The PDK used here is ASAP7 with modified .lib files: the timing, capacitance and power values were changed, while the .lef, .gds and wire RC files are unchanged. All results below are for the modified .lib, and differ from what the original PDK gives.

File: src/rtl/bitstream_pkg.sv
// Shared types and constants for the stochastic bitstream blocks.
package bitstream_pkg;

    localparam int BITSTREAM_LEN = 4096;

    typedef enum logic {
        IDLE,
        ACCUM
    } dec_state_t;

endpackage

File: src/rtl/window_counter.sv
// Up-counter with synchronous clear (priority over enable) and a
// terminal-count flag raised while the count equals TERM.
module window_counter
    import bitstream_pkg::*;
#(
    parameter int               CNT_W = 13,
    parameter logic [CNT_W-1:0] TERM  = '1
) (
    input  logic             clk,
    input  logic             rst,
    input  logic             i_clr,
    input  logic             i_en,
    output logic [CNT_W-1:0] o_q,
    output logic             o_tc
);

    logic [CNT_W-1:0] r_q;

    always_ff @(posedge clk or posedge rst) begin
        if (rst) begin
            r_q <= '0;
        end else if (i_clr) begin
            r_q <= '0;
        end else if (i_en) begin
            r_q <= r_q + CNT_W'(1);
        end
    end

    assign o_q  = r_q;
    assign o_tc = (r_q == TERM);

endmodule

File: src/rtl/bitstream_decoder.sv
// Windowed stochastic-to-binary converter: counts ones over WINDOW
// accepted samples and presents the count over valid/ready.
module bitstream_decoder
    import bitstream_pkg::*;
#(
    parameter int WINDOW     = BITSTREAM_LEN,
    parameter int CNT_W      = $clog2(WINDOW + 1),
    parameter bit CONTINUOUS = 1'b0
) (
    input  logic             clk,
    input  logic             rst,
    input  logic             start,
    input  logic             bit_in,
    input  logic             in_en,
    output logic [CNT_W-1:0] count,
    output logic             out_valid,
    input  logic             out_ready,
    output logic             busy,
    output logic             overrun
);

    dec_state_t       r_state;
    dec_state_t       w_next;
    logic             w_accept;
    logic             w_done;
    logic             w_clr;
    logic             w_n_tc;
    logic             w_acc_tc_unused;
    logic [CNT_W-1:0] w_n;
    logic [CNT_W-1:0] w_acc;
    logic [CNT_W-1:0] w_result;
    logic [CNT_W-1:0] r_count;
    logic             r_valid;
    logic             r_overrun;

    assign w_accept = (r_state == ACCUM) && in_en;
    assign w_done   = w_accept && w_n_tc;
    // A restart and a completion both wipe the running window.
    assign w_clr    = start || w_done;
    assign w_result = w_acc + CNT_W'(bit_in);

    window_counter #(
        .CNT_W (CNT_W),
        .TERM  (CNT_W'(WINDOW - 1))
    ) u_n_cnt (
        .clk   (clk),
        .rst   (rst),
        .i_clr (w_clr),
        .i_en  (w_accept),
        .o_q   (w_n),
        .o_tc  (w_n_tc)
    );

    window_counter #(
        .CNT_W (CNT_W),
        .TERM  (CNT_W'(WINDOW))
    ) u_acc_cnt (
        .clk   (clk),
        .rst   (rst),
        .i_clr (w_clr),
        .i_en  (w_accept && bit_in),
        .o_q   (w_acc),
        .o_tc  (w_acc_tc_unused)
    );

    always_ff @(posedge clk or posedge rst) begin
        if (rst) begin
            r_state <= IDLE;
        end else begin
            r_state <= w_next;
        end
    end

    always_comb begin
        w_next = r_state;
        unique case (r_state)
            IDLE: begin
                if (start) begin
                    w_next = ACCUM;
                end
            end
            ACCUM: begin
                if (start) begin
                    w_next = ACCUM;
                end else if (w_done && !CONTINUOUS) begin
                    w_next = IDLE;
                end
            end
            default: w_next = IDLE;
        endcase
    end

    always_ff @(posedge clk or posedge rst) begin
        if (rst) begin
            r_count   <= '0;
            r_valid   <= 1'b0;
            r_overrun <= 1'b0;
        end else if (w_done) begin
            r_count <= w_result;
            r_valid <= 1'b1;
            if (r_valid && !out_ready) begin
                r_overrun <= 1'b1;
            end
        end else if (r_valid && out_ready) begin
            r_valid <= 1'b0;
        end
    end

    assign count     = r_count;
    assign out_valid = r_valid;
    assign overrun   = r_overrun;
    assign busy      = (r_state == ACCUM);

    // w_n is only observed through its terminal-count flag.
    logic w_n_unused;
    assign w_n_unused = ^w_n;

endmodule

File: config.mk
export PLATFORM = asap7
export DESIGN_NAME = bitstream_decoder
export DESIGN_NICKNAME = d
export VERILOG_FILES = /design/src/rtl/bitstream_pkg.sv /design/src/rtl/window_counter.sv /design/src/rtl/bitstream_decoder.sv
export SDC_FILE = /design/constraint.sdc
export NUM_CORES = 1
export LEC_CHECK = 0
export ABC_AREA = 1
export BC_NLDM_LIB_FILES = /design/modified/asap7sc7p5t_AO_RVT_FF_nldm_211120.lib /design/modified/asap7sc7p5t_INVBUF_RVT_FF_nldm_220122.lib /design/modified/asap7sc7p5t_OA_RVT_FF_nldm_211120.lib /design/modified/asap7sc7p5t_SIMPLE_RVT_FF_nldm_211120.lib /design/modified/asap7sc7p5t_SEQ_RVT_FF_nldm_220123.lib
export BUFFER_PORTS_ARGS = -buffer_cell BUFx2_ASAP7_75t_R
export CORE_UTILIZATION = 60
export CORNER = BC
export CTS_CLUSTER_SIZE = 16
export DETAILED_ROUTE_END_ITERATION = 7
export PLACE_DENSITY = 0.79
export SYNTH_ARGS = -nofsm -noshare
export SYNTH_HDL_FRONTEND = slang
export SYNTH_SLANG_ARGS = --single-unit
export TNS_END_PERCENT = 1
File: constraint.sdc
# times in ps, capacitances in fF
create_clock -name clk -period 300 [get_ports clk]
set_input_delay 15 -clock clk [delete_from_list [all_inputs] [get_ports clk]]
set_output_delay 15 -clock clk [all_outputs]
set_load 5 [all_outputs]
File: asap7_excerpts/config.mk
# Some lines of asap7/config.mk
# The design's config.mk overrides what is set with ?=.
export DONT_USE_CELLS          = *x1p*_ASAP7* *xp*_ASAP7*
export DONT_USE_CELLS          += SDF* ICG*
export IO_PLACER_H             ?= M4
export IO_PLACER_V             ?= M5
export PLACE_DENSITY ?= 0.60
export MIN_ROUTING_LAYER       ?= M2
export MIN_CLK_ROUTING_LAYER   ?= M4
export MAX_ROUTING_LAYER       ?= M7
File: asap7_excerpts/tech.lef
# Some lines of asap7/lef/asap7_tech_1x_201209.lef
LAYER M2
  TYPE ROUTING ;
  DIRECTION HORIZONTAL ;
  WIDTH 0.018 ;
  PITCH 0.045 0.036 ;
END M2
LAYER M3
  TYPE ROUTING ;
  DIRECTION VERTICAL ;
  PITCH 0.036 ;
  WIDTH 0.018 ;
END M3
LAYER M4
  TYPE ROUTING ;
  DIRECTION HORIZONTAL ;
  PITCH 0.048 ;
  WIDTH 0.024 ;
END M4
LAYER M5
  TYPE ROUTING ;
  DIRECTION VERTICAL ;
  PITCH 0.048 ;
  WIDTH 0.024 ;
END M5
LAYER M6
  TYPE ROUTING ;
  DIRECTION HORIZONTAL ;
  PITCH 0.064 ;
  WIDTH 0.032 ;
END M6
LAYER M7
  TYPE ROUTING ;
  DIRECTION VERTICAL ;
  PITCH 0.064 ;
  WIDTH 0.032 ;
  TYPE ROUTING ;
  DIRECTION VERTICAL ;
END M7
# Some lines of asap7/lef/asap7sc7p5t_28_R_1x_220121a.lef
SITE asap7sc7p5t
  CLASS CORE ;
  SIZE 0.054 BY 0.270 ;
END asap7sc7p5t
File: asap7_excerpts/setRC.tcl
# Some lines of asap7/setRC.tcl
# kohm/um and fF/um, for estimates until the routed wires are extracted.
set_layer_rc -layer M2 -resistance 4.62311E-02 -capacitance 1.84542E-01
set_layer_rc -layer M3 -resistance 3.63251E-02 -capacitance 1.53955E-01
set_layer_rc -layer M4 -resistance 2.03083E-02 -capacitance 1.89434E-01
set_layer_rc -layer M5 -resistance 1.93005E-02 -capacitance 1.71593E-01
set_layer_rc -layer M6 -resistance 1.18619E-02 -capacitance 1.76146E-01
set_layer_rc -layer M7 -resistance 1.25311E-02 -capacitance 1.47030E-01
set_wire_rc -signal -resistance 3.23151E-02 -capacitance 1.73323E-01
set_wire_rc -clock -resistance 5.13971E-02 -capacitance 1.44549E-01
File: asap7_excerpts/modified/cells.lib
/* modified .lib: these are not the original PDK's values */
/* An excerpt, not the whole library; the values are the modified ones that the flow read. Cells:
   for some kinds of gate, the type with the most instances after synthesis. It also covers part of
   the worst setup path after layout. Delay tables are given for some arcs of that path, cut to the
   rows and columns near its slews and loads. Further tables are examples, with their first few
   index points only. All files have the units and conditions of the first. Other cells, attributes
   and tables are omitted. */
/* /design/modified/asap7sc7p5t_AO_RVT_FF_nldm_211120.lib (modified) */
library (asap7sc7p5t_AO_RVT_FF_nldm_211120) {
  delay_model : table_lookup;
  capacitive_load_unit (1,ff);
  leakage_power_unit : "1pW";
  time_unit : "1ps";
  voltage_unit : "1V";
  input_threshold_pct_fall : 50;
  input_threshold_pct_rise : 50;
  nom_voltage : 0.77;
  output_threshold_pct_fall : 50;
  output_threshold_pct_rise : 50;
  slew_lower_threshold_pct_fall : 10;
  slew_lower_threshold_pct_rise : 10;
  slew_upper_threshold_pct_fall : 90;
  slew_upper_threshold_pct_rise : 90;
  lu_table_template (delay_template_7x7_x1) {
    variable_1 : input_net_transition;
    variable_2 : total_output_net_capacitance;
  }
  cell (AO21x1_ASAP7_75t_R) {
    area : 0.08748;
    leakage_power () {
      value : 51.6695;
    }
    pin (Y) {
      direction : output;
      function : "(A1 * A2) + (B)";
      timing () {
        related_pin : "A1";
        timing_sense : positive_unate;
        timing_type : combinational;
        cell_rise (delay_template_7x7_x1) {
          index_1 ("5, 10, 20");
          index_2 ("0.72, 1.44, 2.88");
          values ( \
            "15.0127, 17.7822, 22.7429", \
            "16.0817, 18.8557, 23.8098", \
            "17.8515, 20.6763, 25.6831" \
          );
        }
      }
    }
    pin (A1) {
      direction : input;
      capacitance : 0.626208;
    }
    pin (A2) {
      direction : input;
      capacitance : 0.640515;
    }
    pin (B) {
      direction : input;
      capacitance : 0.640808;
    }
  }
}
/* /design/modified/asap7sc7p5t_INVBUF_RVT_FF_nldm_220122.lib (modified) */
library (asap7sc7p5t_INVBUF_RVT_FF_nldm_211120) {
  lu_table_template (delay_template_7x7_x1) {
    variable_1 : input_net_transition;
    variable_2 : total_output_net_capacitance;
  }
  cell (BUFx2_ASAP7_75t_R) {
    area : 0.0729;
    leakage_power () {
      value : 102.635;
    }
    pin (Y) {
      direction : output;
      function : "A";
      timing () {
        related_pin : "A";
        timing_sense : positive_unate;
        timing_type : combinational;
        cell_rise (delay_template_7x7_x1) {
          index_1 ("5, 10, 20");
          index_2 ("1.44, 2.88");
          values ( \
            "10.6514, 12.571", \
            "11.9312, 13.846", \
            "14.1994, 16.1022" \
          );
        }
      }
    }
    pin (A) {
      direction : input;
      capacitance : 0.403929;
    }
  }
  cell (INVx1_ASAP7_75t_R) {
    area : 0.04374;
    leakage_power () {
      value : 35.8778;
    }
    pin (Y) {
      direction : output;
      function : "!A";
      timing () {
        related_pin : "A";
        timing_sense : negative_unate;
        timing_type : combinational;
        cell_rise (delay_template_7x7_x1) {
          index_1 ("10, 20");
          index_2 ("1.44, 2.88");
          values ( \
            "8.77241, 12.5882", \
            "11.5546, 16.0743" \
          );
        }
      }
    }
    pin (A) {
      direction : input;
      capacitance : 0.635856;
    }
  }
}
/* /design/modified/asap7sc7p5t_OA_RVT_FF_nldm_211120.lib (modified) */
library (asap7sc7p5t_OA_RVT_FF_nldm_211120) {
  lu_table_template (delay_template_7x7_x1) {
    variable_1 : input_net_transition;
    variable_2 : total_output_net_capacitance;
  }
  cell (OAI21x1_ASAP7_75t_R) {
    area : 0.11664;
    leakage_power () {
      value : 103.479;
    }
    pin (Y) {
      direction : output;
      function : "(!A1 * !A2) + (!B)";
      timing () {
        related_pin : "A1";
        timing_sense : negative_unate;
        timing_type : combinational;
        cell_rise (delay_template_7x7_x1) {
          index_1 ("5, 10, 20");
          index_2 ("0.72, 1.44");
          values ( \
            "6.70921, 8.39524", \
            "8.03398, 9.69355", \
            "10.2449, 12.2976" \
          );
        }
      }
    }
    pin (A1) {
      direction : input;
      capacitance : 1.06572;
    }
    pin (A2) {
      direction : input;
      capacitance : 0.927871;
    }
    pin (B) {
      direction : input;
      capacitance : 1.18585;
    }
  }
}
/* /design/modified/asap7sc7p5t_SIMPLE_RVT_FF_nldm_211120.lib (modified) */
library (asap7sc7p5t_SIMPLE_RVT_FF_nldm_250407) {
  lu_table_template (delay_template_7x7) {
    variable_1 : input_net_transition;
    variable_2 : total_output_net_capacitance;
  }
  power_lut_template (power_template_7x7) {
    variable_1 : input_transition_time;
    variable_2 : total_output_net_capacitance;
  }
  cell (AND3x1_ASAP7_75t_R) {
    area : 0.08748;
    cell_leakage_power : 37.3997;
    leakage_power () {
      value : 37.3997;
    }
    pin (Y) {
      direction : output;
      function : "(A * B * C)";
    }
    pin (A) {
      direction : input;
      capacitance : 0.463859;
    }
    pin (B) {
      direction : input;
      capacitance : 0.434837;
    }
    pin (C) {
      direction : input;
      capacitance : 0.458246;
    }
  }
  cell (AND3x4_ASAP7_75t_R) {
    area : 0.20412;
    pin (Y) {
      direction : output;
      function : "(A * B * C)";
      timing () {
        related_pin : "C";
        timing_sense : positive_unate;
        timing_type : combinational;
        cell_rise (delay_template_7x7) {
          index_1 ("5, 10, 20, 40");
          index_2 ("2.88, 5.76, 11.52");
          values ( \
            "19.7541, 22.5596, 27.2126", \
            "20.575, 23.3811, 28.0331", \
            "21.9214, 24.7245, 29.3744", \
            "23.839, 26.6988, 31.4164" \
          );
        }
      }
    }
    pin (A) {
      direction : input;
      capacitance : 0.770535;
    }
    pin (B) {
      direction : input;
      capacitance : 0.738904;
    }
    pin (C) {
      direction : input;
      capacitance : 0.764095;
    }
  }
  cell (NAND2x1_ASAP7_75t_R) {
    area : 0.08748;
    cell_leakage_power : 58.4182;
    leakage_power () {
      value : 58.4182;
    }
    pin (Y) {
      direction : output;
      function : "(!A) + (!B)";
      timing () {
        related_pin : "B";
        timing_sense : negative_unate;
        timing_type : combinational;
        cell_rise (delay_template_7x7) {
          index_1 ("20, 40, 80");
          index_2 ("2.88, 5.76, 11.52");
          values ( \
            "18.646, 27.0199, 43.5235", \
            "24.6228, 34.4374, 51.0331", \
            "33.1389, 46.1307, 65.9543" \
          );
        }
      }
      internal_power () {
        related_pin : "B";
        rise_power (power_template_7x7) {
          index_1 ("5, 10");
          index_2 ("0.72, 1.44, 2.88");
          values ( \
            "0.305611, 0.334131, 0.360227", \
            "0.278735, 0.303479, 0.332261" \
          );
        }
      }
    }
    pin (A) {
      direction : input;
      capacitance : 0.971082;
    }
    pin (B) {
      direction : input;
      capacitance : 0.972495;
    }
  }
  cell (NAND2x2_ASAP7_75t_R) {
    area : 0.1458;
    pin (Y) {
      direction : output;
      function : "(!A) + (!B)";
      timing () {
        related_pin : "B";
        timing_sense : negative_unate;
        timing_type : combinational;
        cell_rise (delay_template_7x7) {
          index_1 ("10, 20, 40");
          index_2 ("5.76, 11.52");
          values ( \
            "15.1756, 23.5848", \
            "18.8114, 27.2484", \
            "24.7842, 34.6729" \
          );
        }
      }
    }
    pin (A) {
      direction : input;
      capacitance : 1.88918;
    }
    pin (B) {
      direction : input;
      capacitance : 1.99958;
    }
  }
  cell (NOR2x1_ASAP7_75t_R) {
    area : 0.08748;
    cell_leakage_power : 54.13;
    leakage_power () {
      value : 54.13;
    }
    pin (Y) {
      direction : output;
      function : "(!A * !B)";
      timing () {
        related_pin : "B";
        timing_sense : negative_unate;
        timing_type : combinational;
        cell_fall (delay_template_7x7) {
          index_1 ("10, 20, 40, 80");
          index_2 ("0.72, 1.44, 2.88, 5.76, 11.52, 23.04");
          values ( \
            "6.4553, 8.25581, 11.4471, 17.6357, 29.8317, 54.1083", \
            "8.01736, 10.3981, 14.2054, 20.4853, 32.7251, 57.0534", \
            "10.1157, 13.2104, 18.2067, 25.9842, 38.5661, 62.9112", \
            "12.8917, 16.9632, 23.5313, 33.8352, 49.5567, 74.7115" \
          );
        }
      }
      internal_power () {
        related_pin : "B";
        rise_power (power_template_7x7) {
          index_1 ("5, 10");
          index_2 ("0.72, 1.44");
          values ( \
            "0.623571, 0.637982", \
            "0.607549, 0.6195" \
          );
        }
      }
    }
    pin (A) {
      direction : input;
      capacitance : 0.958707;
    }
    pin (B) {
      direction : input;
      capacitance : 0.971687;
    }
  }
  cell (TIEHIx1_ASAP7_75t_R) {
    area : 0.04374;
    cell_leakage_power : 0.553501;
    leakage_power () {
      value : 0.553501;
    }
    pin (H) {
      direction : output;
      function : "1";
    }
  }
  cell (XOR2x2_ASAP7_75t_R) {
    area : 0.16038;
    cell_leakage_power : 105.672;
    leakage_power () {
      value : 105.672;
    }
    pin (Y) {
      direction : output;
      function : "(A * !B) + (!A * B)";
      timing () {
        related_pin : "A";
        timing_sense : non_unate;
        timing_type : combinational;
        cell_rise (delay_template_7x7) {
          index_1 ("5, 10");
          index_2 ("1.44, 2.88, 5.76");
          values ( \
            "23.2362, 25.8367, 30.2636", \
            "24.7122, 27.3169, 31.7429" \
          );
        }
      }
    }
    pin (A) {
      direction : input;
      capacitance : 0.955993;
    }
    pin (B) {
      direction : input;
      capacitance : 1.03847;
    }
  }
}
/* /design/modified/asap7sc7p5t_SEQ_RVT_FF_nldm_220123.lib (modified) */
library (asap7sc7p5t_SEQ_RVT_FF_nldm_220123) {
  lu_table_template (delay_template_7x7) {
    variable_1 : input_net_transition;
    variable_2 : total_output_net_capacitance;
  }
  power_lut_template (passive_power_template_7x1) {
    variable_1 : input_transition_time;
  }
  cell (DFFASRHQNx1_ASAP7_75t_R) {
    area : 0.37908;
    leakage_power () {
      value : 236.432;
    }
    pin (QN) {
      direction : output;
      function : "IQN";
      timing () {
        related_pin : "CLK";
        timing_sense : non_unate;
        timing_type : rising_edge;
        cell_rise (delay_template_7x7) {
          index_1 ("20, 40");
          index_2 ("2.88, 5.76");
          values ( \
            "57.6169, 68.6509", \
            "62.0951, 73.1284" \
          );
        }
      }
    }
    pin (CLK) {
      direction : input;
      capacitance : 0.508184;
      internal_power () {
        when : "(!D * !RESETN * !SETN * !QN)";
        rise_power (passive_power_template_7x1) {
          index_1 ("5, 10, 20");
          values ( \
            "0.54189, 0.534049, 0.526455" \
          );
        }
      }
    }
    pin (D) {
      direction : input;
      capacitance : 0.629663;
    }
    pin (RESETN) {
      direction : input;
      capacitance : 0.810938;
    }
    pin (SETN) {
      direction : input;
      capacitance : 1.1761;
    }
    ff (IQN,IQNN) {
      clear : "!SETN";
      clocked_on : "CLK";
      next_state : "!D";
      preset : "!RESETN";
    }
  }
}
(results with the modified .lib)
**The excerpt's cells in the synthesized netlist**

Instances and area:

| cell | count | area of all instances (um2) |
|---|---|---|
| INVx1 | 49 | 2.143 |
| DFFASRHQNx1 | 42 | 15.921 |
| NAND2x1 | 41 | 3.587 |
| NOR2x1 | 34 | 2.974 |
| OAI21x1 | 19 | 2.216 |
| AND3x1 | 12 | 1.050 |
| XOR2x2 | 11 | 1.764 |
| AND3x4 | 9 | 1.837 |
| NAND2x2 | 9 | 1.312 |
| BUFx2 | 5 | 0.364 |
| AO21x1 | 4 | 0.350 |
| TIEHIx1 | 1 | 0.044 |
| types not in the excerpt (17) | 59 | 7.407 |
| total | 295 | 40.970 |

**Worst setup path after layout, arc by arc**

Loads are pin plus wire capacitance. Wire resistance can move a delay away from a plain table lookup.

- Kind: register to register
- Clock arrival at the launching flip-flop: 30.2 ps

Arcs:

| cell | timing arc | edge in and out | input wire delay (ps) | slew at the input (ps) | load (fF) | arc delay (ps) |
|---|---|---|---|---|---|---|
| DFFASRHQNx1 | CLK to QN | rise to rise | 0.0 | 22.6 | 3.54 | 60.6 |
| INVx4 | A to Y | rise to fall | 0.2 | 36.2 | 2.70 | 8.3 |
| NAND2x2 | B to Y | fall to rise | 0.2 | 10.7 | 6.78 | 16.7 |
| NOR2x1 | B to Y | rise to fall | 0.6 | 28.0 | 13.50 | 38.0 |
| NAND2x1 | B to Y | fall to rise | 2.2 | 71.8 | 3.00 | 31.8 |
| NOR2x1 | B to Y | rise to fall | 0.2 | 37.8 | 0.68 | 9.7 |
| INVx1 | A to Y | fall to rise | 0.0 | 14.2 | 1.88 | 11.1 |
| AND3x4 | C to Y | rise to rise | 0.1 | 14.9 | 0.76 | 19.2 |

- Arrival: 229.3 ps
- Data required time: 317.9 ps
- Path slack: 88.6 ps

(results with the modified .lib)
==> key figures <==
Drt
  – Routed length on M3: 272 µm
  – Drt wl/cell: 1.41 µm
  – Initial drt markers: 46
  – Vias: 2407
  – WL M4: 44 µm
  – Total wire length: 593 µm
  – DR pass1 iterations: 4
  – M2 wire length: 257 µm
  – Antenna viol nets, final: 0
  – Drt drc: 0
  – Post-DR vias/cell: 5.73

Placed design
  – Inst Count DP: 407
  – I/O Buffers: 21
  – DP Worst Slack: 92.6 ps
  – Gpl congestion: 0.545
  – Dpl hpwl: 460 µm
  – Cell Area, Placed: 45.0 µm²

STA
  – Worst-Margin Slew: 82.4 ps
  – RSZ-0062 raised after global routing: no
  – Clock period minus final worst setup slack: 211 ps
  – Slew margin rel.: 0.742
  – Final setup skew: 3.84 ps
  – Final Setup Violations: 0
  – Setup TNS: 0 ps
  – Max Clock Freq: 4730 MHz
  – Final hold violation count: 0
  – Slew Viols, Final: 0
  – Final worst path period share: 0.705
  – Final setup margin: 88.6 ps

Critical path
  – CP most frequent cell: NOR2x1
  – CP startpoint kind: register
  – Critical Path RT: 318 ps
  – Flop-to-flop setup slack: 89 ps
  – Critical-path maximum fanout: 14
  – Worst EP arrival: 229 ps
  – Crit. End Element: register
  – Critical path type: reg -> reg
  – CP max-delay cell: DFFASRHQNx1
  – Cells along the critical path: INVx4 -> NAND2x2 -> NOR2x1 -> NAND2x1 -> NOR2x1 -> INVx1 -> AND3x4
  – CP max stage delay: 61 ps
  – Reg2Reg Launch Point: busy
  – FF-to-FF End: u_acc_cnt.o_q[3]
  – R2R cell count: 7

Final layout
  – Area grow syn2layout: 13.1%
  – Core Util, Final: 0.697
  – Final nets: 365
  – Most frequent cells in the layout: INVx1 (49), DFFASRHQNx1 (42), TIEHIx1 (42), NAND2x1 (41), NOR2x1 (34)
  – Post-Layout Cell Count: 420
  – Commonest non-fill, non-tap cell in the layout: INVx1
  – Final Cell Area: 46.3 µm²
  – Share of cells above drive strength 1: 0.275
  – Antenna Cells: 0

Logic synthesis
  – Adder-cell share of the synthesized area: 0
  – Post-synthesis cell type count: 29
  – Synth Instances: 295
  – Mean post-synth cell area: 0.139 µm²
  – Post-synthesis compound-gate area fraction: 0.0940
  – Post-synthesis sequential area ratio: 0.389
  – Cell Area, Synth: 41.0 µm²
  – Yosys reg bits: 42
  – Total of warnings raised by yosys: 1
  – Simple-gate share of the synthesized area: 0.367
  – Largest family of logic cells by synthesized area: simple AND/OR/NAND/NOR gates
  – Xor and xnor area share after synthesis: 0.0509

CTS
  – CTS Buf Count: 5
  – CTS tree: built
  – H-Tree Depth: 2
  – CTS sink count: 42
  – Root Driver: BUFx2
  – Post-CTS Setup Inserts: 0
  – Clock Latency Late Sink: 32 ps
  – Clk buf depth: 2
  – Clock transition at the registers of the reported paths: 23 ps

Floorplan
  – Row cnt: 30
  – Die Footprint: 105 µm²
  – Die Y: 10.3 µm
  – Initial Util: 0.616
  – IO Count: 22
  – Die width: 10.3 µm
  – Core area: 66.5 µm²

GRT
  – Global-route wire length before repair: 1.02 mm
  – Grt total ovfl: 0
  – Gr usage total: 0.0731
  – Largest net degree at the start of global routing: 43
  – Vias in the first global route: 2218

Run
  – Max-cap viol count: 0

Hold path
  – Worst Hold Launch: out_ready
  – Hold path depth: 4
  – Worst hold-check path type: in -> reg
  – Hold EP: out_valid

Power and ir drop
  – PwrDens: 8410 nW/µm²
  – IR drop worst, VDD: 3730 µV
  – Lkg Pwr: 22.6 nW

Run status
  – Outcome: finished, final reports clean
[Yosys cell counts, drive strengths merged]
cell | number | area [µm²]
AOI21 | 1 | 0.117
AO21 | 4 | 0.350
TIEHI | 1 | 0.0437
OA21 | 10 | 1.02
NOR3 | 11 | 1.90
INV | 58 | 2.76
AND2 | 5 | 0.437
OAI22 | 1 | 0.146
XNOR2 | 2 | 0.321
DFFASRHQN | 42 | 15.9
OAI21 | 19 | 2.22
NAND2 | 50 | 4.90
NOR2 | 40 | 3.85
AND4 | 3 | 0.306
NAND3 | 4 | 0.773
BUF | 12 | 1.27
AND3 | 21 | 2.89
XOR2 | 11 | 1.76
[final cells by class]
| type | instances | area [µm²] |
|---|---|---|
| multi-input combinational | 182 | 21.0 |
| fill | 352 | 20.2 |
| sequential | 42 | 15.9 |
| inverter | 58 | 2.76 |
| timing repair buffer | 28 | 2.07 |
| tie | 42 | 1.84 |
| tap | 60 | 1.75 |
| clock buffer | 7 | 0.919 |
| clock inverter | 1 | 0.0875 |
[sequential cells by signal, summed over array words and instances, names as in the netlist]
register / cells
busy: 1
count: 13
out_valid: 1
overrun: 1
u_acc_cnt.o_q: 13
u_n_cnt.o_q: 13
[timing repair]
item                                   in CTS  in global routing
endpoints found under the hold margin      21                  0
hold buffers                                5                  0
gates resized for setup                     0                  0
[layer usage]
metal,part of all wire,track usage
M2,0.43,0.187
M3,0.46,0.134
M4,0.074,0.0165
M5,0.030,0.0230
M6,0,0
M7,0,0
[cell families (layout without fill, tap and decap cells)]
logic type,after synthesis,in the layout
other cells,1,42
flops,42,42
buf+inv,70,94
compound gates,35,35
xor+xnor,13,13
simple gates,134,134
[critical path: cells and delay by family, from the launching register on]
family	cells	cell delay [ps]
buf+inv	2	19
simple gates	5	115
flops	1	61
[where the power goes]
part,internal [mW],switching (mW),total [mW]
clock,0.0775,0.0687,0.146
sequential,0.198,0.00399,0.202
combinational,0.0149,0.0261,0.0410
[stage by stage]
step / power [mW] / hold WS [ps]
floorplan: 0.246 / 8.57
global placement: 0.248 / 19.7
detailed placement: 0.248 / 20.0
CTS: 0.392 / 0.394
global route: 0.400 / 0.351
finish: 0.390 / 1.23
[worst max-delay path by stage]
stage	start	to	slack, ps
after CTS	busy	u_acc_cnt.o_q[4]	90
after global placement	busy	u_acc_cnt.o_q[4]	96
final	busy	u_acc_cnt.o_q[3]	89
after global routing	busy	u_acc_cnt.o_q[3]	83
after detailed placement	busy	u_acc_cnt.o_q[4]	93
after floorplan	busy	u_acc_cnt.o_q[2]	116
No activity file was read; power rests on OpenSTA's default activity.
